[config.mk]
export PLATFORM = ihp-sg13g2
export DESIGN_NAME = data_4x4_col_to_row
export DESIGN_NICKNAME = d
export VERILOG_FILES = /design/src/rtl/data_4x4_col_to_row_pkg.sv /design/src/rtl/data_4x4_col_to_row_mat_bank.sv /design/src/rtl/data_4x4_col_to_row.sv
export SDC_FILE = /design/constraint.sdc
export NUM_CORES = 1
export LEC_CHECK = 0
export ABC_CLOCK_PERIOD_IN_PS = 11000
export BUFFER_PORTS_ARGS = -buffer_cell sg13g2_buf_2
export CORE_MARGIN = 22
export CORE_UTILIZATION = 45
export CTS_CLUSTER_DIAMETER = 150
export DETAILED_ROUTE_END_ITERATION = 16
export PLACE_DENSITY = 0.69
export SLEW_MARGIN = 25
export SYNTH_ARGS = -nofsm -noshare
export SYNTH_HDL_FRONTEND = slang
export SYNTH_SLANG_ARGS = --single-unit
export TNS_END_PERCENT = 100
[constraint.sdc]
create_clock -name clk -period 11 [get_ports clk]
set_input_delay 1.1 -clock clk [delete_from_list [all_inputs] [get_ports clk]]
set_output_delay 1.1 -clock clk [all_outputs]
set_load 0.02 [all_outputs]
[src/rtl/data_4x4_col_to_row_pkg.sv]
// Shared layout constants and element indexing for the 4x4 transform path.
package data_4x4_col_to_row_pkg;

  localparam int unsigned ElemW = 8;
  localparam int unsigned Dim   = 4;
  localparam int unsigned ColW  = Dim * ElemW;
  localparam int unsigned MatW  = Dim * ColW;

  // Row-major element index; data_4x4_transform uses the same mapping.
  function automatic int unsigned idx(input int unsigned r, input int unsigned c);
    return r * Dim + c;
  endfunction

endpackage

[src/rtl/data_4x4_col_to_row_mat_bank.sv]
// One row-major matrix register bank, written one column at a time.
module mat_bank
  import data_4x4_col_to_row_pkg::*;
#(
  parameter int unsigned W = ElemW,
  parameter int unsigned N = Dim
) (
  input  logic             clk_i,
  input  logic             rst_i,
  input  logic             clr_i,
  input  logic             wr_en_i,
  input  logic [1:0]       col_idx_i,
  input  logic [N*W-1:0]   col_i,
  output logic [N*N*W-1:0] mat_o
);

  logic [N*N*W-1:0] mat_q, mat_d;

  always_comb begin
    mat_d = mat_q;
    if (clr_i) begin
      mat_d = '0;
    end else if (wr_en_i) begin
      for (int unsigned r = 0; r < N; r++) begin
        mat_d[idx(r, 32'(col_idx_i)) * W +: W] = col_i[r * W +: W];
      end
    end
  end

  always_ff @(posedge clk_i or posedge rst_i) begin
    if (rst_i) begin
      mat_q <= '0;
    end else begin
      mat_q <= mat_d;
    end
  end

  assign mat_o = mat_q;

endmodule

[src/rtl/data_4x4_col_to_row.sv]
// Column-beat to row-major matrix converter with a two-bank ping-pong buffer.
module data_4x4_col_to_row
  import data_4x4_col_to_row_pkg::*;
#(
  parameter int unsigned W = ElemW,
  parameter int unsigned N = Dim
) (
  input  logic             clk,
  input  logic             rst,
  input  logic             in_valid,
  output logic             in_ready,
  input  logic             in_sof,
  input  logic [N*W-1:0]   in_col,
  output logic             out_valid,
  input  logic             out_ready,
  output logic [N*N*W-1:0] out_data,
  output logic             err_sof
);

  if (N != 4) begin : g_bad_n
    $error("data_4x4_col_to_row supports N == 4 only");
  end

  logic [1:0]       full_q, full_d;
  logic             wr_bank_q, wr_bank_d;
  logic             rd_bank_q, rd_bank_d;
  logic [1:0]       col_cnt_q, col_cnt_d;
  logic             busy_q, busy_d;
  logic             err_q, err_d;
  logic             in_fire, out_fire, drop, restart, wr_en;
  logic [1:0]       wr_col;
  logic [1:0]       bank_we, bank_clr;
  logic [N*N*W-1:0] bank_mat [2];

  assign in_ready  = !full_q[wr_bank_q];
  assign in_fire   = in_valid && in_ready;
  assign out_valid = full_q[rd_bank_q];
  assign out_fire  = out_valid && out_ready;
  assign out_data  = bank_mat[rd_bank_q];
  assign err_sof   = err_q;

  always_comb begin
    full_d    = full_q;
    wr_bank_d = wr_bank_q;
    rd_bank_d = rd_bank_q;
    col_cnt_d = col_cnt_q;
    busy_d    = busy_q;
    drop      = in_fire && !busy_q && !in_sof;
    restart   = in_fire && busy_q && in_sof;
    wr_en     = in_fire && !drop;
    // A start-of-matrix beat always lands in column 0, abandoning any partial matrix.
    wr_col    = in_sof ? 2'd0 : col_cnt_q;
    err_d     = drop || restart;
    if (wr_en) begin
      if (wr_col == 2'(N - 1)) begin
        full_d[wr_bank_q] = 1'b1;
        wr_bank_d         = !wr_bank_q;
        col_cnt_d         = 2'd0;
        busy_d            = 1'b0;
      end else begin
        col_cnt_d = wr_col + 2'd1;
        busy_d    = 1'b1;
      end
    end
    // The reader only pops a full bank, which the writer never targets.
    if (out_fire) begin
      full_d[rd_bank_q] = 1'b0;
      rd_bank_d         = !rd_bank_q;
    end
  end

  always_ff @(posedge clk or posedge rst) begin
    if (rst) begin
      full_q    <= '0;
      wr_bank_q <= 1'b0;
      rd_bank_q <= 1'b0;
      col_cnt_q <= '0;
      busy_q    <= 1'b0;
      err_q     <= 1'b0;
    end else begin
      full_q    <= full_d;
      wr_bank_q <= wr_bank_d;
      rd_bank_q <= rd_bank_d;
      col_cnt_q <= col_cnt_d;
      busy_q    <= busy_d;
      err_q     <= err_d;
    end
  end

  for (genvar b = 0; b < 2; b++) begin : g_bank
    assign bank_we[b]  = wr_en && (wr_bank_q == 1'(b));
    assign bank_clr[b] = out_fire && (rd_bank_q == 1'(b));

    mat_bank #(
      .W(W),
      .N(N)
    ) u_bank (
      .clk_i    (clk),
      .rst_i    (rst),
      .clr_i    (bank_clr[b]),
      .wr_en_i  (bank_we[b]),
      .col_idx_i(wr_col),
      .col_i    (in_col),
      .mat_o    (bank_mat[b])
    );
  end

endmodule
==> results of run 1 <==
## stage by stage
stage          hold WS (ns)  power (µW)  cells  cell area, µm²  setup slack [ns]
3_3_place_gp          0.277        3100   1477           24900              8.10
5_1_grt               0.297        4150   1526           26900              7.65
6_report              0.288        3980   1526           26900              7.84
3_5_place_dp          0.281        3120   1477           24900              8.01
4_1_cts               0.288        4010   1526           26900              7.79
2_1_floorplan         0.267        2770   1273           23800              5.23
## power by group
| part | internal (µW) | switching, µW |
|---|---|---|
| Clock | 586 | 292 |
| Sequential | 1840 | 130 |
| Combinational | 550 | 579 |
| Total | 2980 | 1000 |
## sequential cells by signal, summed over array words and instances (netlist names)
signal and count:
busy_q 1, col_cnt_q 2, err_sof 1, full_q 2, g_bank.u_bank.mat_o 256, rd_bank_q 1
wr_bank_q 1
## cells in the final DEF (no fill, tap or decap), types with 2 or more instances in the layout
master / instances
nor4_2: 4
a21oi_2: 10
nor2b_1: 2
o21ai_1: 169
and3_1: 2
buf_16: 40
nor2_1: 5
a21o_1: 2
buf_1: 168
mux2_1: 194
dfrbpq_1: 264
inv_1: 25
nand2b_1: 16
buf_2: 167
a21oi_1: 19
nand2_1: 313
and2_1: 64
nor4_1: 2
nand3_1: 32
nand2_2: 12
or2_1: 2
buf_8: 9
## worst min path at each step
stage	start	endpoint	slack, ns
2_1_floorplan	g_bank[1].u_bank.mat_o[112]$_DFFE_PP0P_	g_bank[1].u_bank.mat_o[112]$_DFFE_PP0P_	0.27
3_3_place_gp	g_bank[1].u_bank.mat_o[52]$_DFFE_PP0P_	g_bank[1].u_bank.mat_o[52]$_DFFE_PP0P_	0.28
3_5_place_dp	g_bank[1].u_bank.mat_o[50]$_DFFE_PP0P_	g_bank[1].u_bank.mat_o[50]$_DFFE_PP0P_	0.28
4_1_cts	g_bank[1].u_bank.mat_o[50]$_DFFE_PP0P_	g_bank[1].u_bank.mat_o[50]$_DFFE_PP0P_	0.29
5_1_grt	g_bank[1].u_bank.mat_o[89]$_DFFE_PP0P_	g_bank[1].u_bank.mat_o[89]$_DFFE_PP0P_	0.30
6_report	g_bank[1].u_bank.mat_o[50]$_DFFE_PP0P_	g_bank[1].u_bank.mat_o[50]$_DFFE_PP0P_	0.29
## kinds of logic (layout without fill, tap and decap cells)
logic type | count (synthesis) | count (layout) | share of synthesized area
simple gates | 458 | 458 | 0.155
flops | 264 | 264 | 0.543
compound gates | 200 | 200 | 0.0788
mux | 194 | 194 | 0.148
buf+inv | 156 | 409 | 0.0746
xor+xnor | 1 | 1 | 0.000610
## metal layers
| layer | up-vias | global-route usage |
|---|---|---|
| Metal1 | 4925 | - |
| Metal2 | 4643 | 0.200 |
| Metal3 | 129 | 0.138 |
| Metal4 | 0 | 0 |
| Metal5 | - | 0 |
## cell type report
type	count	area (µm²)
fillers	2864	25100
flip-flops and latches	264	12900
multi-input cells	853	9090
repair buffers	335	2730
clock buffers	49	2030
inverters	25	136
## tightest hold or removal path: stages (launching register included)
cell,delay [ns]
dfrbpq_1,0.17
nand3_1,0.04
o21ai_1,0.04
==> results.sh, run 1 <==
export IMPL_status="finished clean"
export IMPL_viasPerCell=6.35
export IMPL_final_layout_size_suffix_gt1_frac=0.159
export IMPL_hold_viol=0
export IMPL_vdd_drop_max_mv=1.98
export IMPL_final_nets=1558
export IMPL_first_iter_violations=429
export IMPL_avgSynthCellArea_um2=18.7
export IMPL_netlist_instances=1273
export IMPL_grt_pass1_vias=10074
export IMPL_ff2ff_path_depth=10
export IMPL_crit_cells=7
export IMPL_wl_metal2_um=25100
export IMPL_rr_startpoint="rd_bank_q$_DFFE_PP0P_"
export IMPL_rows=60
export IMPL_yosysTopAreaCellShare=0.543
export IMPL_placement_io_buffers=167
export IMPL_ys_dominant_reg_cell="dfrbpq_1"
export IMPL_ys_seq_area_frac=0.543
export IMPL_gp_congestion=0.527
export IMPL_r2r_slack_ns=8.78
export IMPL_antennaDiodeCount=0
export IMPL_fmax_mhz=316
export IMPL_synth_nets=1310
export IMPL_max_stage_delay_ns=0.30
export IMPL_cp_data_arrival_time_ns=2.06
export IMPL_holdBufCountCts=0
export IMPL_timing_final_crit_period_ns=3.16
export IMPL_core_area_um2=52000
export IMPL_grtUsageTotal=0.0830
export IMPL_ys_top_cells_by_area="dfrbpq_1 (54%), mux2_1 (15%), nand2_1 (9.5%), o21ai_1 (6.4%), and2_1 (2.4%)"
export IMPL_setup_viol=0
export IMPL_tns_ns=0
export IMPL_fp_dieArea_um2=75100
export IMPL_insertion_delay_ns=0.31
export IMPL_ys_warn_count=1
export IMPL_syn_area_um2=23800
export IMPL_wl_metal4_um=871
export IMPL_synth_seq_cells=264
export IMPL_cts_resized_gates=0
export IMPL_crit_top_cell="buf_1"
export IMPL_worstSetupStartpointType="flip-flop"
export IMPL_die_h_um=274
export IMPL_maxSlewHeadroom=0.762
export IMPL_drv_slew=0
export IMPL_n_tap_cell=0
export IMPL_dr_pass1_iters=5
export IMPL_antenna_found_initial=0
export IMPL_criticalPathCategory="flip-flop to output port"
export IMPL_crit_slowest_cell="dfrbpq_1"
export IMPL_wl_metal3_um=22600
export IMPL_cts_setup_buffers=0
export IMPL_clock_sinks=264
export IMPL_area_growth_syn_to_layout_pct=13.1
export IMPL_yosys_area_top_type="dfrbpq_1"
export IMPL_vias=9697
export IMPL_worst_slew_pin_slew_ns=0.596
export IMPL_synth_commonest_cells="nand2_1 (313), dfrbpq_1 (264), mux2_1 (194), o21ai_1 (169), and2_1 (64)"
export IMPL_cp_end_kind="output port"
export IMPL_cts_root_buf="buf_8"
export IMPL_cp_num_buf_inv=6
export IMPL_ctsHtreeMaxLevel=3
export IMPL_postRouteAntennaNets=0
export IMPL_endpoint="out_data[22]"
export IMPL_cts_reportedPaths_clkPinSlew_ns=0.03
export IMPL_power_density_nw_per_um2=148
export IMPL_worstPathCellList="buf_1 -> buf_1 -> buf_1 -> buf_1 -> buf_1 -> mux2_1 -> buf_2"
export IMPL_ys_types=28
export IMPL_finalCritPeriodShare=0.287
export IMPL_wl_per_cell_um=31.9
export IMPL_rsz0062_at_grt="false"
export IMPL_die_width_um=274
export IMPL_cts_buffer_depth=3
export IMPL_synth_most_common_cell="nand2_1"
export IMPL_cts_tree="built"
export IMPL_drc=0
export IMPL_ioPinCount=168
export IMPL_crit_family="buffers and inverters"
export IMPL_grt_first_pass_wirelength_um=73900
export IMPL_required_ns=9.90
export IMPL_routed_wl_um=48600
export IMPL_reg2reg_to="g_bank[0].u_bank.mat_o[69]$_DFFE_PP0P_"
export IMPL_top_layer="Metal4"
export IMPL_drv_fanout=0
export IMPL_start_util=0.457
export IMPL_numCtsBuffers=42
export IMPL_hold_depth=2
export IMPL_dp_hpwl_um=36800
export IMPL_worstHoldPathType="flip-flop to flip-flop"
export IMPL_fin_util=0.517
export IMPL_grt_max_degree=9
export IMPL_p_leak_uw=1.75
export IMPL_maxCapViolations=0
export IMPL_grt_ovfl_total=0
export IMPL_crit_fanout=8
export IMPL_skew_ns=0.00648
export IMPL_worstSetupStartpoint="rd_bank_q$_DFFE_PP0P_"
(Power assumes the default switching activity.)
==> run 2, diff against run 1 <==
--- a/config.mk
+++ b/config.mk
@@ -5,7 +5,8 @@
 export SDC_FILE = /design/constraint.sdc
 export NUM_CORES = 1
 export LEC_CHECK = 0
-export ABC_CLOCK_PERIOD_IN_PS = 11000
+export ABC_AREA = 1
+export ABC_CLOCK_PERIOD_IN_PS = 3000
 export BUFFER_PORTS_ARGS = -buffer_cell sg13g2_buf_2
 export CORE_MARGIN = 22
 export CORE_UTILIZATION = 45
==> constraint.sdc (replaced) <==
create_clock -name clk -period 3 [get_ports clk]
set_input_delay 0.3 -clock clk [delete_from_list [all_inputs] [get_ports clk]]
set_output_delay 0.3 -clock clk [all_outputs]
set_load 0.02 [all_outputs]
==> run 2 against run 1 <==
Synthesized cell count rose by 9.1%. Sequential share of layout area decreased by 0.54 points. Highest routed layer is now Metal5. Core utilization rose by 0.70 points. Largest cell class unchanged.
==> results.sh, run 2 <==
export IMPL_hold_depth=3
export IMPL_ys_top_cells_by_area="dfrbpq_1 (55%), nand3_1 (14%), nand2_1 (12%), mux2_1 (9.8%), buf_2 (2.1%)"
export IMPL_final_cell_mix="nand2_1 (407), nand3_1 (357), dfrbpq_1 (264), buf_1 (195), buf_2 (169)"
export IMPL_clock_sinks=264
export IMPL_drv_slew=0
export IMPL_top_layer="Metal5"
export IMPL_setup_slack_ns=0.891
export IMPL_final_nets=1695
export IMPL_vias=10747
export IMPL_rows=60
export IMPL_synth_nets=1426
export IMPL_setup_viol=0
export IMPL_area_growth_syn_to_layout_pct=15.1
export IMPL_grt_ovfl_total=0
export IMPL_die_h_um=273
export IMPL_holdBufCountCts=0
export IMPL_cts_setup_buffers=0
export IMPL_antennaDiodeCount=0
export IMPL_dr_pass1_iters=4
export IMPL_skew_ns=0.0107
export IMPL_required_ns=2.70
export IMPL_first_iter_violations=609
export IMPL_cts_root_buf="buf_8"
export IMPL_cts_buffer_depth=3
export IMPL_ys_types=23
export IMPL_gp_congestion=0.515
export IMPL_timing_final_crit_period_ns=2.11
export IMPL_maxSlewHeadroom=0.794
export IMPL_p_leak_uw=1.70
export IMPL_rsz0062_at_grt="false"
export IMPL_whs_ns=0.204
export IMPL_netlist_instances=1389
export IMPL_worst_slew_pin_slew_ns=0.517
export IMPL_power_density_nw_per_um2=520
export IMPL_wl_metal2_um=30200
export IMPL_grt_first_pass_wirelength_um=85300
export IMPL_power_total_uw=14200
export IMPL_worstHoldPathType="primary input to flip-flop"
export IMPL_placedCellCount=1614
export IMPL_routed_wl_um=56700
export IMPL_ys_seq_area_frac=0.547
export IMPL_core_area_um2=51900
export IMPL_grtUsageTotal=0.0995
export IMPL_ff2ff_path_depth=7
export IMPL_grt_pass1_vias=11265
export IMPL_finalCritPeriodShare=0.703
export IMPL_wl_per_cell_um=34.1
export IMPL_avgSynthCellArea_um2=17.0
export IMPL_synth_seq_cells=264
export IMPL_largest_register_ffs=256
export IMPL_syn_area_um2=23700
export IMPL_wl_metal3_um=25100
export IMPL_numCtsBuffers=42
export IMPL_cp_data_arrival_time_ns=1.81
export IMPL_status="finished clean"
export IMPL_grt_max_degree=9
export IMPL_ys_warn_count=1
export IMPL_vdd_drop_max_mv=18.6
export IMPL_fill_cells=2932
export IMPL_ctsHtreeMaxLevel=3
export IMPL_placement_io_buffers=167
export IMPL_fmax_mhz=474
export IMPL_hold_viol=0
export IMPL_antenna_found_initial=0
export IMPL_fp_dieArea_um2=74700
export IMPL_cts_tree="built"
export IMPL_cts_reportedPaths_clkPinSlew_ns=0.03
export IMPL_cp_end_kind="output port"
export IMPL_die_width_um=273
export IMPL_layout_commonest_cell="nand2_1"
export IMPL_final_layout_size_suffix_gt1_frac=0.141
export IMPL_viasPerCell=6.46
export IMPL_synth_most_common_cell="nand2_1"
export IMPL_dp_hpwl_um=43100
export IMPL_synth_commonest_cells="nand2_1 (407), nand3_1 (357), dfrbpq_1 (264), mux2_1 (128), buf_1 (60)"
export IMPL_drv_fanout=0
export IMPL_n_tap_cell=0
export IMPL_ys_dominant_reg_cell="dfrbpq_1"
export IMPL_tns_ns=0
export IMPL_drc=0
export IMPL_insertion_delay_ns=0.31
export IMPL_yosys_area_top_type="dfrbpq_1"
export IMPL_ioPinCount=168
export IMPL_maxCapViolations=0
export IMPL_start_util=0.456
export IMPL_wl_metal4_um=1290
export IMPL_criticalPathCategory="flip-flop to output port"
export IMPL_postRouteAntennaNets=0
export IMPL_finalNonFillerCells=1663
export IMPL_yosysTopAreaCellShare=0.547
export IMPL_cts_resized_gates=0
export IMPL_pre_cts_ws_ns=1.04
export IMPL_crit_fanout=8
export IMPL_worstSetupStartpointType="flip-flop"
run 2: cell count changes in the layout (fill, tap and decap cells not counted), sizes merged, moves of 25 or more:
cell | previous run | this run
a21oi | 29 | 4
and2 | 64 | 1
buf | 384 | 413
mux2 | 194 | 128
nand2 | 325 | 411
nand3 | 32 | 357
o21ai | 169 | 6
run 2: report_power, final:
group / switching, µW / internal [µW] / total [µW]
Combinational: 2290 / 1650 / 3930
Clock: 1090 / 2150 / 3240
Sequential: 429 / 6560 / 6990
Total: 3810 / 10400 / 14200
run 2: logic make-up after synthesis:
kind of cell | count (synthesis) | share of synthesized area
AOI/OAI and AO/OA | 11 | 0.00437
buffers and inverters | 166 | 0.0668
DFF | 264 | 0.547
muxes | 128 | 0.0982
and+or+nand+nor | 820 | 0.284
run 2: final cells by class:
cell class                 instances  area [µm²]  share of cell area
multi-input combinational        959        9140               0.336
timing repair buffer             364        2950               0.108
clock buffer                      49        2030              0.0744
sequential                       264       12900               0.475
inverter                          27         178             0.00653
run 2: layer usage:
metal	up-vias	GRT usage
Metal5	-	0
Metal4	7	0.000117
Metal3	230	0.157
Metal2	5109	0.250
Metal1	5401	-
run 2: worst max-delay path, stage by stage (launching register included):
cell and delay, ns:
dfrbpq_1 0.19, buf_1 0.22, buf_1 0.22, buf_1 0.27
buf_1 0.28, mux2_1 0.23, buf_2 0.10
run 2: final timing paths:
check	slack, ns	endpoint	start
worst max-delay path	0.89	out_data[106]	rd_bank_q$_DFFE_PP0P_
worst min-delay path	0.20	g_bank[0].u_bank.mat_o[124]$_DFFE_PP0P_	in_col[28]
worst max register to register	1.11	g_bank[0].u_bank.mat_o[38]$_DFFE_PP0P_	col_cnt_q[0]$_DFFE_PP0P_
worst min register to register	0.29	g_bank[0].u_bank.mat_o[70]$_DFFE_PP0P_	g_bank[0].u_bank.mat_o[70]$_DFFE_PP0P_
max in group asynchronous	1.76	g_bank[1].u_bank.mat_o[0]$_DFFE_PP0P_	rst
min in group asynchronous	0.39	g_bank[0].u_bank.mat_o[68]$_DFFE_PP0P_	rst
run 2: stage by stage:
step           area, µm²   util
2_1_floorplan      23700      -
5_1_grt            27200  0.524
4_1_cts            27200  0.524
3_3_place_gp       25200  0.485
3_5_place_dp       25200  0.485
6_report           27200  0.524
